## src/rtl/mips_pkg.sv

```systemverilog
// MIPS opcode/funct constants and field encoders used to build instruction tables.
// Pure constants and functions; no clocked logic, no latency, no backpressure.
package mips_pkg;

  localparam logic [5:0] OP_RTYPE = 6'h00;
  localparam logic [5:0] OP_ADDI  = 6'h08;
  localparam logic [5:0] OP_SW    = 6'h2B;

  localparam logic [5:0] FN_ADD   = 6'h20;
  localparam logic [5:0] FN_SUB   = 6'h22;
  localparam logic [5:0] FN_AND   = 6'h24;
  localparam logic [5:0] FN_OR    = 6'h25;

  localparam logic [31:0] NOP_WORD = 32'h0000_0000;

  localparam int unsigned PROG_LEN = 7;

  function automatic logic [31:0] enc_r(input logic [4:0] rs,
                                        input logic [4:0] rt,
                                        input logic [4:0] rd,
                                        input logic [4:0] shamt,
                                        input logic [5:0] funct);
    return {OP_RTYPE, rs, rt, rd, shamt, funct};
  endfunction

  function automatic logic [31:0] enc_i(input logic [5:0]  op,
                                        input logic [4:0]  rs,
                                        input logic [4:0]  rt,
                                        input logic [15:0] imm);
    return {op, rs, rt, imm};
  endfunction

endpackage

```

## src/rtl/instr_rom_table.sv

```systemverilog
// Combinational lookup of the built-in test program; zero and not-in-range above DEPTH.
// Zero latency, no backpressure; wrapped by a register stage in instr_rom.
module instr_rom_table
  import mips_pkg::*;
#(
  parameter int ADDR_WIDTH = 16,
  parameter int DATA_WIDTH = 32,
  parameter int DEPTH      = 64
) (
  input  logic [ADDR_WIDTH-1:0] addr_i,
  output logic [DATA_WIDTH-1:0] data_o,
  output logic                  in_range_o
);

  logic [31:0] idx;
  logic [31:0] word;

  assign idx = 32'(addr_i);

  always_comb begin
    word = NOP_WORD;
    case (idx)
      32'd0:   word = enc_i(OP_ADDI, 5'd0, 5'd1, 16'd5);
      32'd1:   word = enc_i(OP_ADDI, 5'd0, 5'd2, 16'd3);
      32'd2:   word = enc_r(5'd1, 5'd2, 5'd3, 5'd0, FN_ADD);
      32'd3:   word = enc_r(5'd1, 5'd2, 5'd4, 5'd0, FN_SUB);
      32'd4:   word = enc_r(5'd1, 5'd2, 5'd5, 5'd0, FN_AND);
      32'd5:   word = enc_r(5'd1, 5'd2, 5'd6, 5'd0, FN_OR);
      32'd6:   word = enc_i(OP_SW, 5'd0, 5'd3, 16'd0);
      default: word = NOP_WORD;
    endcase
  end

  // Gating by in_range also hides program words when DEPTH is configured below PROG_LEN.
  assign in_range_o = (idx < 32'(DEPTH));
  assign data_o     = in_range_o ? DATA_WIDTH'(word) : '0;

endmodule

```

## src/rtl/instr_rom.sv

```systemverilog
// Read-only instruction memory: o_instr/o_valid registered one cycle after i_addr.
// Synchronous active-low reset clears outputs; always accepts an address, no backpressure.
module instr_rom
  import mips_pkg::*;
#(
  parameter int ADDR_WIDTH = 16,
  parameter int DATA_WIDTH = 32,
  parameter int DEPTH      = 64
) (
  input  logic                  i_clk,
  input  logic                  i_rst_n,
  input  logic [ADDR_WIDTH-1:0] i_addr,
  output logic [DATA_WIDTH-1:0] o_instr,
  output logic                  o_valid
);

  logic [DATA_WIDTH-1:0] instr_d;
  logic [DATA_WIDTH-1:0] instr_q;
  logic                  valid_d;
  logic                  valid_q;

  instr_rom_table #(
    .ADDR_WIDTH (ADDR_WIDTH),
    .DATA_WIDTH (DATA_WIDTH),
    .DEPTH      (DEPTH)
  ) u_table (
    .addr_i     (i_addr),
    .data_o     (instr_d),
    .in_range_o (valid_d)
  );

  always_ff @(posedge i_clk) begin
    if (!i_rst_n) begin
      instr_q <= '0;
      valid_q <= 1'b0;
    end else begin
      instr_q <= instr_d;
      valid_q <= valid_d;
    end
  end

  assign o_instr = instr_q;
  assign o_valid = valid_q;

endmodule

```

## config.mk

```make
export PLATFORM = asap7
export DESIGN_NAME = instr_rom
export DESIGN_NICKNAME = d
export VERILOG_FILES = /design/src/rtl/mips_pkg.sv /design/src/rtl/instr_rom_table.sv /design/src/rtl/instr_rom.sv
export SDC_FILE = /design/constraint.sdc
export NUM_CORES = 1
export LEC_CHECK = 0
export BUFFER_PORTS_ARGS = -buffer_cell BUFx2_ASAP7_75t_R
export CAP_MARGIN = 20
export CORE_MARGIN = 0.5
export CORE_UTILIZATION = 44
export CORNER = WC
export DETAILED_ROUTE_END_ITERATION = 10
export PLACE_DENSITY = 0.81
export SLEW_MARGIN = 30
export SYNTH_ARGS = -nofsm -noshare
export SYNTH_HDL_FRONTEND = slang
export SYNTH_SLANG_ARGS = --single-unit
```

## constraint.sdc

```tcl
# times in ps, capacitances in fF
create_clock -name i_clk -period 920 [get_ports i_clk]
set_clock_uncertainty 15 [all_clocks]
set_input_delay 92 -clock i_clk [delete_from_list [all_inputs] [get_ports i_clk]]
set_output_delay 92 -clock i_clk [all_outputs]
set_load 2 [all_outputs]
```

==> results.py, run 1 <==
metrics = {
    "synth": {
        "ys.flop_type": "DFFHQNx1",
        "synth-seq-cells": 12,
        "avgSynthCellArea_um2": 0.108,
        "ys_types": 18,
        "yosysWarnings": 1,
        "syn_inst": 82,
        "netlist_top_cells_area": "DFFHQNx1, BUFx2, AND3x1, INVx1, AND2x2",
        "yosysSeqAreaShare_pct": 39.6,
        "synth_top_area_cell": "DFFHQNx1",
        "synth_commonest_cells": "BUFx2, INVx1, DFFHQNx1",
        "yosysMostFrequentCell": "BUFx2",
        "synthArstFlopShare_pct": 0,
        "netlist.area_leader.share_pct": 39.6,
        "syn_area_um2": 8.84,
    },
    "clocking": {
        "cts_post_setup_buffers_inserted": 0,
        "cts_root_buffer": "BUFx2",
        "holdBufCountCts": 0,
        "clk_pin_slew_ps": 31,
        "cts_tree": "built",
        "cts-resized-gates": 0,
        "cts_sinks": 12,
        "cts_made_buffers": 3,
        "clk_path_buf_depth": 2,
        "h-tree-depth": 1,
    },
    "timing": {
        "fin_crit_sh_pct": 36.8,
        "rsz0062_at_grt": "no",
        "drv_slew": 0,
        "tightestPinTransition_ps": 97.8,
        "setup-violations-final": 0,
        "fin_setup_tns_ps": 0,
        "slew_headroom_pct": 69.4,
        "layout_min_cycle_time_ps": 339,
        "fmax_ghz": 2.95,
        "hold_viol": 0,
    },
    "routing": {
        "vias_per_cell": 4.17,
        "wl_per_cell_um": 0.776,
        "wl_um": 111,
        "ant_nets": 0,
        "vias": 597,
        "dr.pass1.iters": 3,
        "remaining_drc_errors": 0,
        "drt_iter0_drc": 5,
    },
    "critical_path": {
        "slowest_delay_ps": 89,
        "path_buf_inv": 1,
        "crit_type": "input port to register",
        "crit_start": "i_addr[9]",
        "critPathSlowestCell": "AND4x1",
        "timing.critical_path.arrival_ps": 360,
        "crit_chain": "BUFx2 > OR4x1 > NOR2x1 > AND4x1 > AND4x2",
        "crit_family": "simple AND/OR/NAND/NOR gates",
        "start_kind": "input port",
        "path_max_fanout": 11,
        "endpoint_kind": "register",
        "cp.required_ps": 942,
    },
    "floorplanning": {
        "start_util_pct": 46.2,
        "num_rows": 16,
        "dieArea_um2": 30.0,
        "io_pins": 51,
        "die_w_um": 5.48,
        "die_h_um": 5.48,
        "core_um2": 19.1,
    },
    "grt": {
        "grt_pass1_vias": 557,
        "grt_first_pass_wirelength_um": 186,
        "grt_usage_pct": 5.04,
        "grt_max_degree": 12,
        "gr-total-overflow": 0,
    },
    "power_and_ir_drop": {
        "p_leak_nw": 137,
        "p_per_area_mw_per_mm2": 2040,
        "vdd_drop_max_mv": 0.784,
    },
    "final_layout": {
        "fillerInstances": 108,
        "final_cells": 143,
        "area.growth.synth_to_final_pct": 28.6,
        "nets": 130,
        "antennaDiodeCount": 0,
        "drive_gt1_share_pct": 41.4,
    },
    "placement": {
        "gp_congestion": 0.560,
        "placed_cells": 139,
        "port_buffers": 32,
        "dp_hpwl_um": 102,
    },
    "hold_path": {
        "hp-class": "input port to register",
        "worstHoldStart": "i_rst_n",
    },
    "job": {
        "maxCapViolations": 0,
    },
    "run_status": {
        "status": "finished, final reports clean",
    },
}
==> registers in the layout, indices dropped and copies added, names as in the netlist <==
register,cells
o_valid,1
o_instr,11
==> power breakdown <==
group | internal (W) | leakage [nW] | switching [W] | total [W]
combinational | 0.00000128 | 102 | 0.00000186 | 0.00000324
sequential | 0.0000121 | 30.0 | 0.000000000228 | 0.0000122
clock | 0.00000414 | 4.71 | 0.00000359 | 0.00000773
==> final cells by class <==
cell class / count / area [um2] / area share (%)
tie: 18 / 0.787 / 6.93
tap: 32 / 0.933 / 8.22
multi-input combinational: 28 / 2.73 / 24.0
clock buffer: 4 / 0.335 / 2.95
timing repair buffer: 32 / 2.33 / 20.5
inverter: 17 / 0.744 / 6.55
sequential: 12 / 3.50 / 30.8
==> metal layers <==
layer	routed length [um]	global-route usage, %	vias to the layer above
M1	-	-	268
M2	37	8.77	254
M3	41	9.62	55
M4	19	1.79	20
M5	12	4.93	0
M6	0	0	0
M7	0	0	-
==> layout by cell type (no fill, tap or decap) <==
cell,synthesis,routed
AND4x2,1,1
BUFx2,23,35
AND4x1,1,1
OA21x2,2,2
NOR2x1,3,3
AND2x2,4,4
AO21x1,1,1
OA211x2,1,1
OR3x1,1,1
DFFHQNx1,12,12
AOI21x1,1,1
OR4x1,2,2
BUFx4f,0,1
XOR2x2,1,1
MAJx2,1,1
INVx1,17,17
AND3x1,9,9
TIELOx1,1,18
==> through the flow <==
stage	hold slack (ps)	setup slack, ps	utilization [%]	cell area (um2)	power (W)
2_1_floorplan	79.9	554	-	9.58	0.0000157
3_3_place_gp	109	518	57.6	11.0	0.0000158
3_5_place_dp	109	514	57.6	11.0	0.0000158
4_1_cts	40.8	580	59.4	11.4	0.0000232
5_1_grt	38.9	574	59.4	11.4	0.0000239
6_report	41.8	581	59.4	11.4	0.0000231
==> final timing paths <==
check / to / cells past startpoint / slack (ps)
max: o_instr[1]$_SDFF_PN0_ / 5 / 581
min: o_valid$_SDFF_PN0_ / 2 / 42
==> cell families after synthesis <==
family / count (synthesis) / share of synthesized area [%]
adder cells (fa/ha/maj): 1 / 1.49
other: 1 / 0.495
AND/OR/NAND/NOR: 21 / 21.6
flip-flops: 12 / 39.6
XOR/XNOR: 1 / 1.82
buffers and inverters: 41 / 29.0
AO/OA/AOI/OAI: 5 / 5.94
Power figures use the tool's default switching activity.
==> inputs of run 2 (changes only) <==
Settings changed: CORE_UTILIZATION 44 to 41, PLACE_DENSITY 0.81 to 0.76.
Clock period 920 ps to 334 ps, I/O delays scaled along.
==> results.py, run 2 (synthesis results as in run 1) <==
metrics = {
    "routing": {
        "ant_nets": 0,
        "vias": 620,
        "remaining_drc_errors": 0,
        "dr.pass1.iters": 2,
        "wl_um": 122,
        "wl_per_cell_um": 0.819,
        "drt_iter0_drc": 3,
        "vias_per_cell": 4.16,
    },
    "final_layout": {
        "area.growth.synth_to_final_pct": 32.8,
        "antennaDiodeCount": 0,
        "nets": 135,
        "largest_reg_flops": 11,
        "final_cell_mix": "BUFx2, TIELOx1, INVx1",
        "drive_gt1_share_pct": 43.5,
        "mostFrequentLayoutCell": "BUFx2",
        "fin_area_um2": 11.7,
    },
    "floorplanning": {
        "die_h_um": 5.64,
        "die_w_um": 5.64,
        "num_rows": 17,
        "core_um2": 21.1,
        "start_util_pct": 41.9,
        "io_pins": 51,
        "dieArea_um2": 31.8,
    },
    "grt": {
        "gr-total-overflow": 0,
        "grt_pass1_vias": 552,
        "grt_max_degree": 10,
        "grt_usage_pct": 4.89,
        "grt_first_pass_wirelength_um": 186,
    },
    "hold_path": {
        "worstHoldEndpoint": "o_instr[2]$_SDFF_PN0_",
        "worstHoldStart": "i_addr[1]",
        "hold_depth": 3,
        "hp-class": "input port to register",
    },
    "timing": {
        "fmax_ghz": 3.98,
        "rsz0062_at_grt": "no",
        "slew_headroom_pct": 78.9,
        "drv_slew": 0,
        "layout_min_cycle_time_ps": 251,
        "setup-violations-final": 0,
        "tightestPinTransition_ps": 67.5,
        "fin_setup_tns_ps": 0,
        "hold_viol": 0,
        "fin_crit_sh_pct": 75.2,
    },
    "placement": {
        "port_buffers": 32,
        "dp_hpwl_um": 116,
        "gp_congestion": 0.533,
        "postPlaceCellArea_um2": 11.3,
    },
    "clocking": {
        "cts_tree": "built",
        "clk_path_buf_depth": 2,
        "clk_pin_slew_ps": 28,
        "cts-resized-gates": 0,
        "cts_root_buffer": "BUFx2",
        "cts_made_buffers": 3,
        "h-tree-depth": 1,
        "cts_sinks": 12,
    },
    "critical_path": {
        "path_max_fanout": 9,
        "start_kind": "input port",
        "crit_type": "input port to register",
        "timing.critical_path.arrival_ps": 272,
        "endpoint_kind": "register",
        "cp.required_ps": 355,
    },
    "power_and_ir_drop": {
        "p_per_area_mw_per_mm2": 4990,
        "p_leak_nw": 148,
        "vdd_drop_max_mv": 2.01,
    },
    "job": {
        "maxCapViolations": 0,
    },
    "run_status": {
        "status": "finished, final reports clean",
    },
}
-- run 2: report_power, final --
| part | total (W) | internal, W | leakage [nW] | switching (W) |
|---|---|---|---|---|
| registers | 0.0000335 | 0.0000335 | 30.0 | 0.000000000665 |
| logic | 0.00000909 | 0.00000376 | 115 | 0.00000521 |
| clock network | 0.0000160 | 0.00000719 | 2.83 | 0.00000884 |
-- run 2: layout make-up --
type | instances | area (um2)
Tap cell | 34 | 0.991
Inverter | 17 | 0.744
Sequential cell | 12 | 3.50
Timing Repair Buffer | 37 | 2.77
Fill cell | 141 | 9.33
Multi-Input combinational cell | 28 | 2.73
Clock buffer | 3 | 0.219
Tie cell | 18 | 0.787
-- run 2: repair_timing --
action	in CTS	in global routing
hold endpoints to repair	2	0
setup buffers	0	0
hold buffers	3	0
-- run 2: worst max-delay path, stage by stage --
cell and delay, ps:
BUFx2 23, OR4x1 61, NOR2x1 22, AND4x1 58, BUFx6f 36, AND3x1 37
-- run 2: worst max path at each step --
| stage | slack, ps | startpoint | depth (start not counted) | endpoint |
|---|---|---|---|---|
| CTS | 82 | i_addr[12] | 6 | o_instr[11]$_SDFF_PN0_ |
| finish | 83 | i_addr[12] | 6 | o_instr[16]$_SDFF_PN0_ |
| global placement | 21 | i_addr[12] | 6 | o_instr[11]$_SDFF_PN0_ |
| global route | 79 | i_addr[12] | 6 | o_instr[16]$_SDFF_PN0_ |
| floorplan | 27 | i_addr[12] | 5 | o_instr[1]$_SDFF_PN0_ |
| detailed placement | 16 | i_addr[12] | 6 | o_instr[11]$_SDFF_PN0_ |
-- run 2: stage by stage --
| stage | hold slack [ps] | power (W) | instances | util [%] | setup WS (ps) |
|---|---|---|---|---|---|
| 2_1_floorplan | 21.3 | 0.0000429 | 99 | - | 26.9 |
| 3_3_place_gp | 50.1 | 0.0000433 | 143 | 53.6 | 20.9 |
| 3_5_place_dp | 49.9 | 0.0000434 | 143 | 53.6 | 15.9 |
| 4_1_cts | 18.9 | 0.0000588 | 149 | 55.7 | 82.2 |
| 5_1_grt | 21.0 | 0.0000603 | 149 | 55.7 | 79.2 |
| 6_report | 19.3 | 0.0000586 | 149 | 55.7 | 82.8 |
-- run 2: routing by layer --
metal | vias to the layer above | GRT usage (%) | wire length, um
M7 | - | 0 | 0
M6 | 0 | 0 | 0
M5 | 0 | 3.71 | 8
M4 | 16 | 2.02 | 22
M3 | 56 | 9.50 | 49
M2 | 271 | 8.96 | 41
M1 | 277 | - | -
==> inputs of run 3 (changes only) <==
Settings changed: CORE_UTILIZATION 41 to 37, PLACE_DENSITY 0.76 to 0.73.
Clock period 334 ps to 200 ps, I/O delays scaled along.
==> results.py, run 3 (synthesis results as in run 1) <==
metrics = {
    "run_status": {
        "status": "finished, violations left",
        "violations": "setup timing",
    },
    "hold_path": {
        "hold_depth": 4,
        "hp-class": "input port to register",
    },
    "critical_path": {
        "cp.required_ps": 221,
        "timing.critical_path.arrival_ps": 257,
        "endpoint_kind": "register",
        "crit_type": "input port to register",
        "start_kind": "input port",
        "path_max_fanout": 5,
    },
    "final_layout": {
        "drive_gt1_share_pct": 47.9,
        "fillerInstances": 136,
        "largest_reg_flops": 11,
        "area.growth.synth_to_final_pct": 47.0,
        "nets": 141,
        "final_cells": 155,
        "final_cell_mix": "BUFx2, TIELOx1, INVx1, BUFx3, DFFHQNx1",
        "final_core_util_pct": 58.9,
        "antennaDiodeCount": 0,
        "mostFrequentLayoutCell": "BUFx2",
    },
    "timing": {
        "drv_slew": 0,
        "rsz0062_at_grt": "yes",
        "slew_headroom_pct": 86.8,
        "hold_viol": 0,
        "setup_ws_ps": -35.9,
        "layout_min_cycle_time_ps": 236,
        "setup-violations-final": 26,
        "fin_crit_sh_pct": 118,
        "fin_setup_tns_ps": -566,
        "tightestPinTransition_ps": 42.3,
        "fmax_ghz": 4.24,
    },
    "power_and_ir_drop": {
        "internal_power_w": 0.0000779,
        "p_clk_share_pct": 26.5,
        "p_per_area_mw_per_mm2": 7870,
        "power_w": 0.000102,
        "p_leak_nw": 187,
        "combPwrFrac_pct": 18.9,
        "switching_share_pct": 23.7,
        "vdd_drop_max_mv": 3.52,
        "power.net_switching_w": 0.0000242,
        "power.share.sequential_pct": 54.7,
    },
    "floorplanning": {
        "core_um2": 22.1,
        "dieArea_um2": 34.6,
        "die_h_um": 5.89,
        "start_util_pct": 40.0,
        "num_rows": 17,
        "io_pins": 51,
        "die_w_um": 5.89,
    },
    "placement": {
        "gp_congestion": 0.504,
        "placed_cells": 148,
        "port_buffers": 32,
        "place_ws_ps": -103,
        "dp_hpwl_um": 111,
    },
    "grt": {
        "grt_first_pass_wirelength_um": 225,
        "gr-total-overflow": 0,
        "grt_pass1_vias": 652,
        "grt_usage_pct": 4.85,
        "grt_max_degree": 8,
    },
    "clocking": {
        "cts_root_buffer": "BUFx2",
        "clk_pin_slew_ps": 29,
        "cts_tree": "built",
        "cts_sinks": 12,
        "cts_post_setup_buffers_inserted": 0,
        "clk_path_buf_depth": 2,
        "h-tree-depth": 1,
        "cts_made_buffers": 3,
    },
    "routing": {
        "wl_per_cell_um": 0.865,
        "drt_iter0_drc": 0,
        "vias": 636,
        "vias_per_cell": 4.10,
        "ant_nets": 0,
        "remaining_drc_errors": 0,
        "dr.pass1.iters": 1,
        "wl_um": 134,
    },
    "job": {
        "maxCapViolations": 0,
    },
}
[run 3: repair_timing]
action / CTS / global route
gates cloned: 1 / 0
pin swaps: 6 / 3
hold buffers: 3 / 0
gates resized for setup: 30 / 4
endpoints found under the setup margin: 26 / 26
hold endpoints to repair: 1 / 0
[run 3: path summary, 6_finish.rpt]
check,start,endpoint,slack (ps)
max,i_addr[14],o_instr[16]$_SDFF_PN0_,-36
min,i_addr[7],o_valid$_SDFF_PN0_,8
[run 3: power groups by stage]
stage               clock [W]  sequential, W  combinational, W
floorplan                   0      0.0000580         0.0000136
global placement            0      0.0000580         0.0000159
detailed placement          0      0.0000580         0.0000160
CTS                 0.0000274      0.0000559         0.0000183
global route        0.0000294      0.0000558         0.0000203
finish              0.0000271      0.0000559         0.0000193
[run 3: through the flow]
step | area (um2) | hold WS, ps
5_1_grt | 13.0 | 9.40
4_1_cts | 12.8 | 6.97
6_report | 13.0 | 8.08
3_3_place_gp | 11.7 | 37.1
2_1_floorplan | 9.58 | 7.86
3_5_place_dp | 11.7 | 36.7
[run 3: critical path, stage by stage]
cell	delay, ps
BUFx12f	19
OR4x1	63
NOR2x1	23
AND4x2	62
BUFx6f	33
AND3x1	37
[run 3: area by class of cell]
| class | count | area, um2 | area share [%] |
|---|---|---|---|
| Timing Repair Buffer | 43 | 3.99 | 30.8 |
| Sequential cell | 12 | 3.50 | 26.9 |
| Clock buffer | 3 | 0.219 | 1.68 |
| Tie cell | 18 | 0.787 | 6.06 |
| Tap cell | 34 | 0.991 | 7.63 |
| Multi-Input combinational cell | 28 | 2.74 | 21.1 |
| Inverter | 17 | 0.758 | 5.84 |
[run 3: per-layer routing]
layer  vias up  GRT usage, %  wire, um  part of all wire (%)
M6           0             0         0                     0
M2         268          8.61        45                    34
M5           0          3.66         9                   6.7
M1         289             -         -                     -
M4          20          2.33        19                    14
M3          59          9.50        60                    45
M7           -             0         0                     0
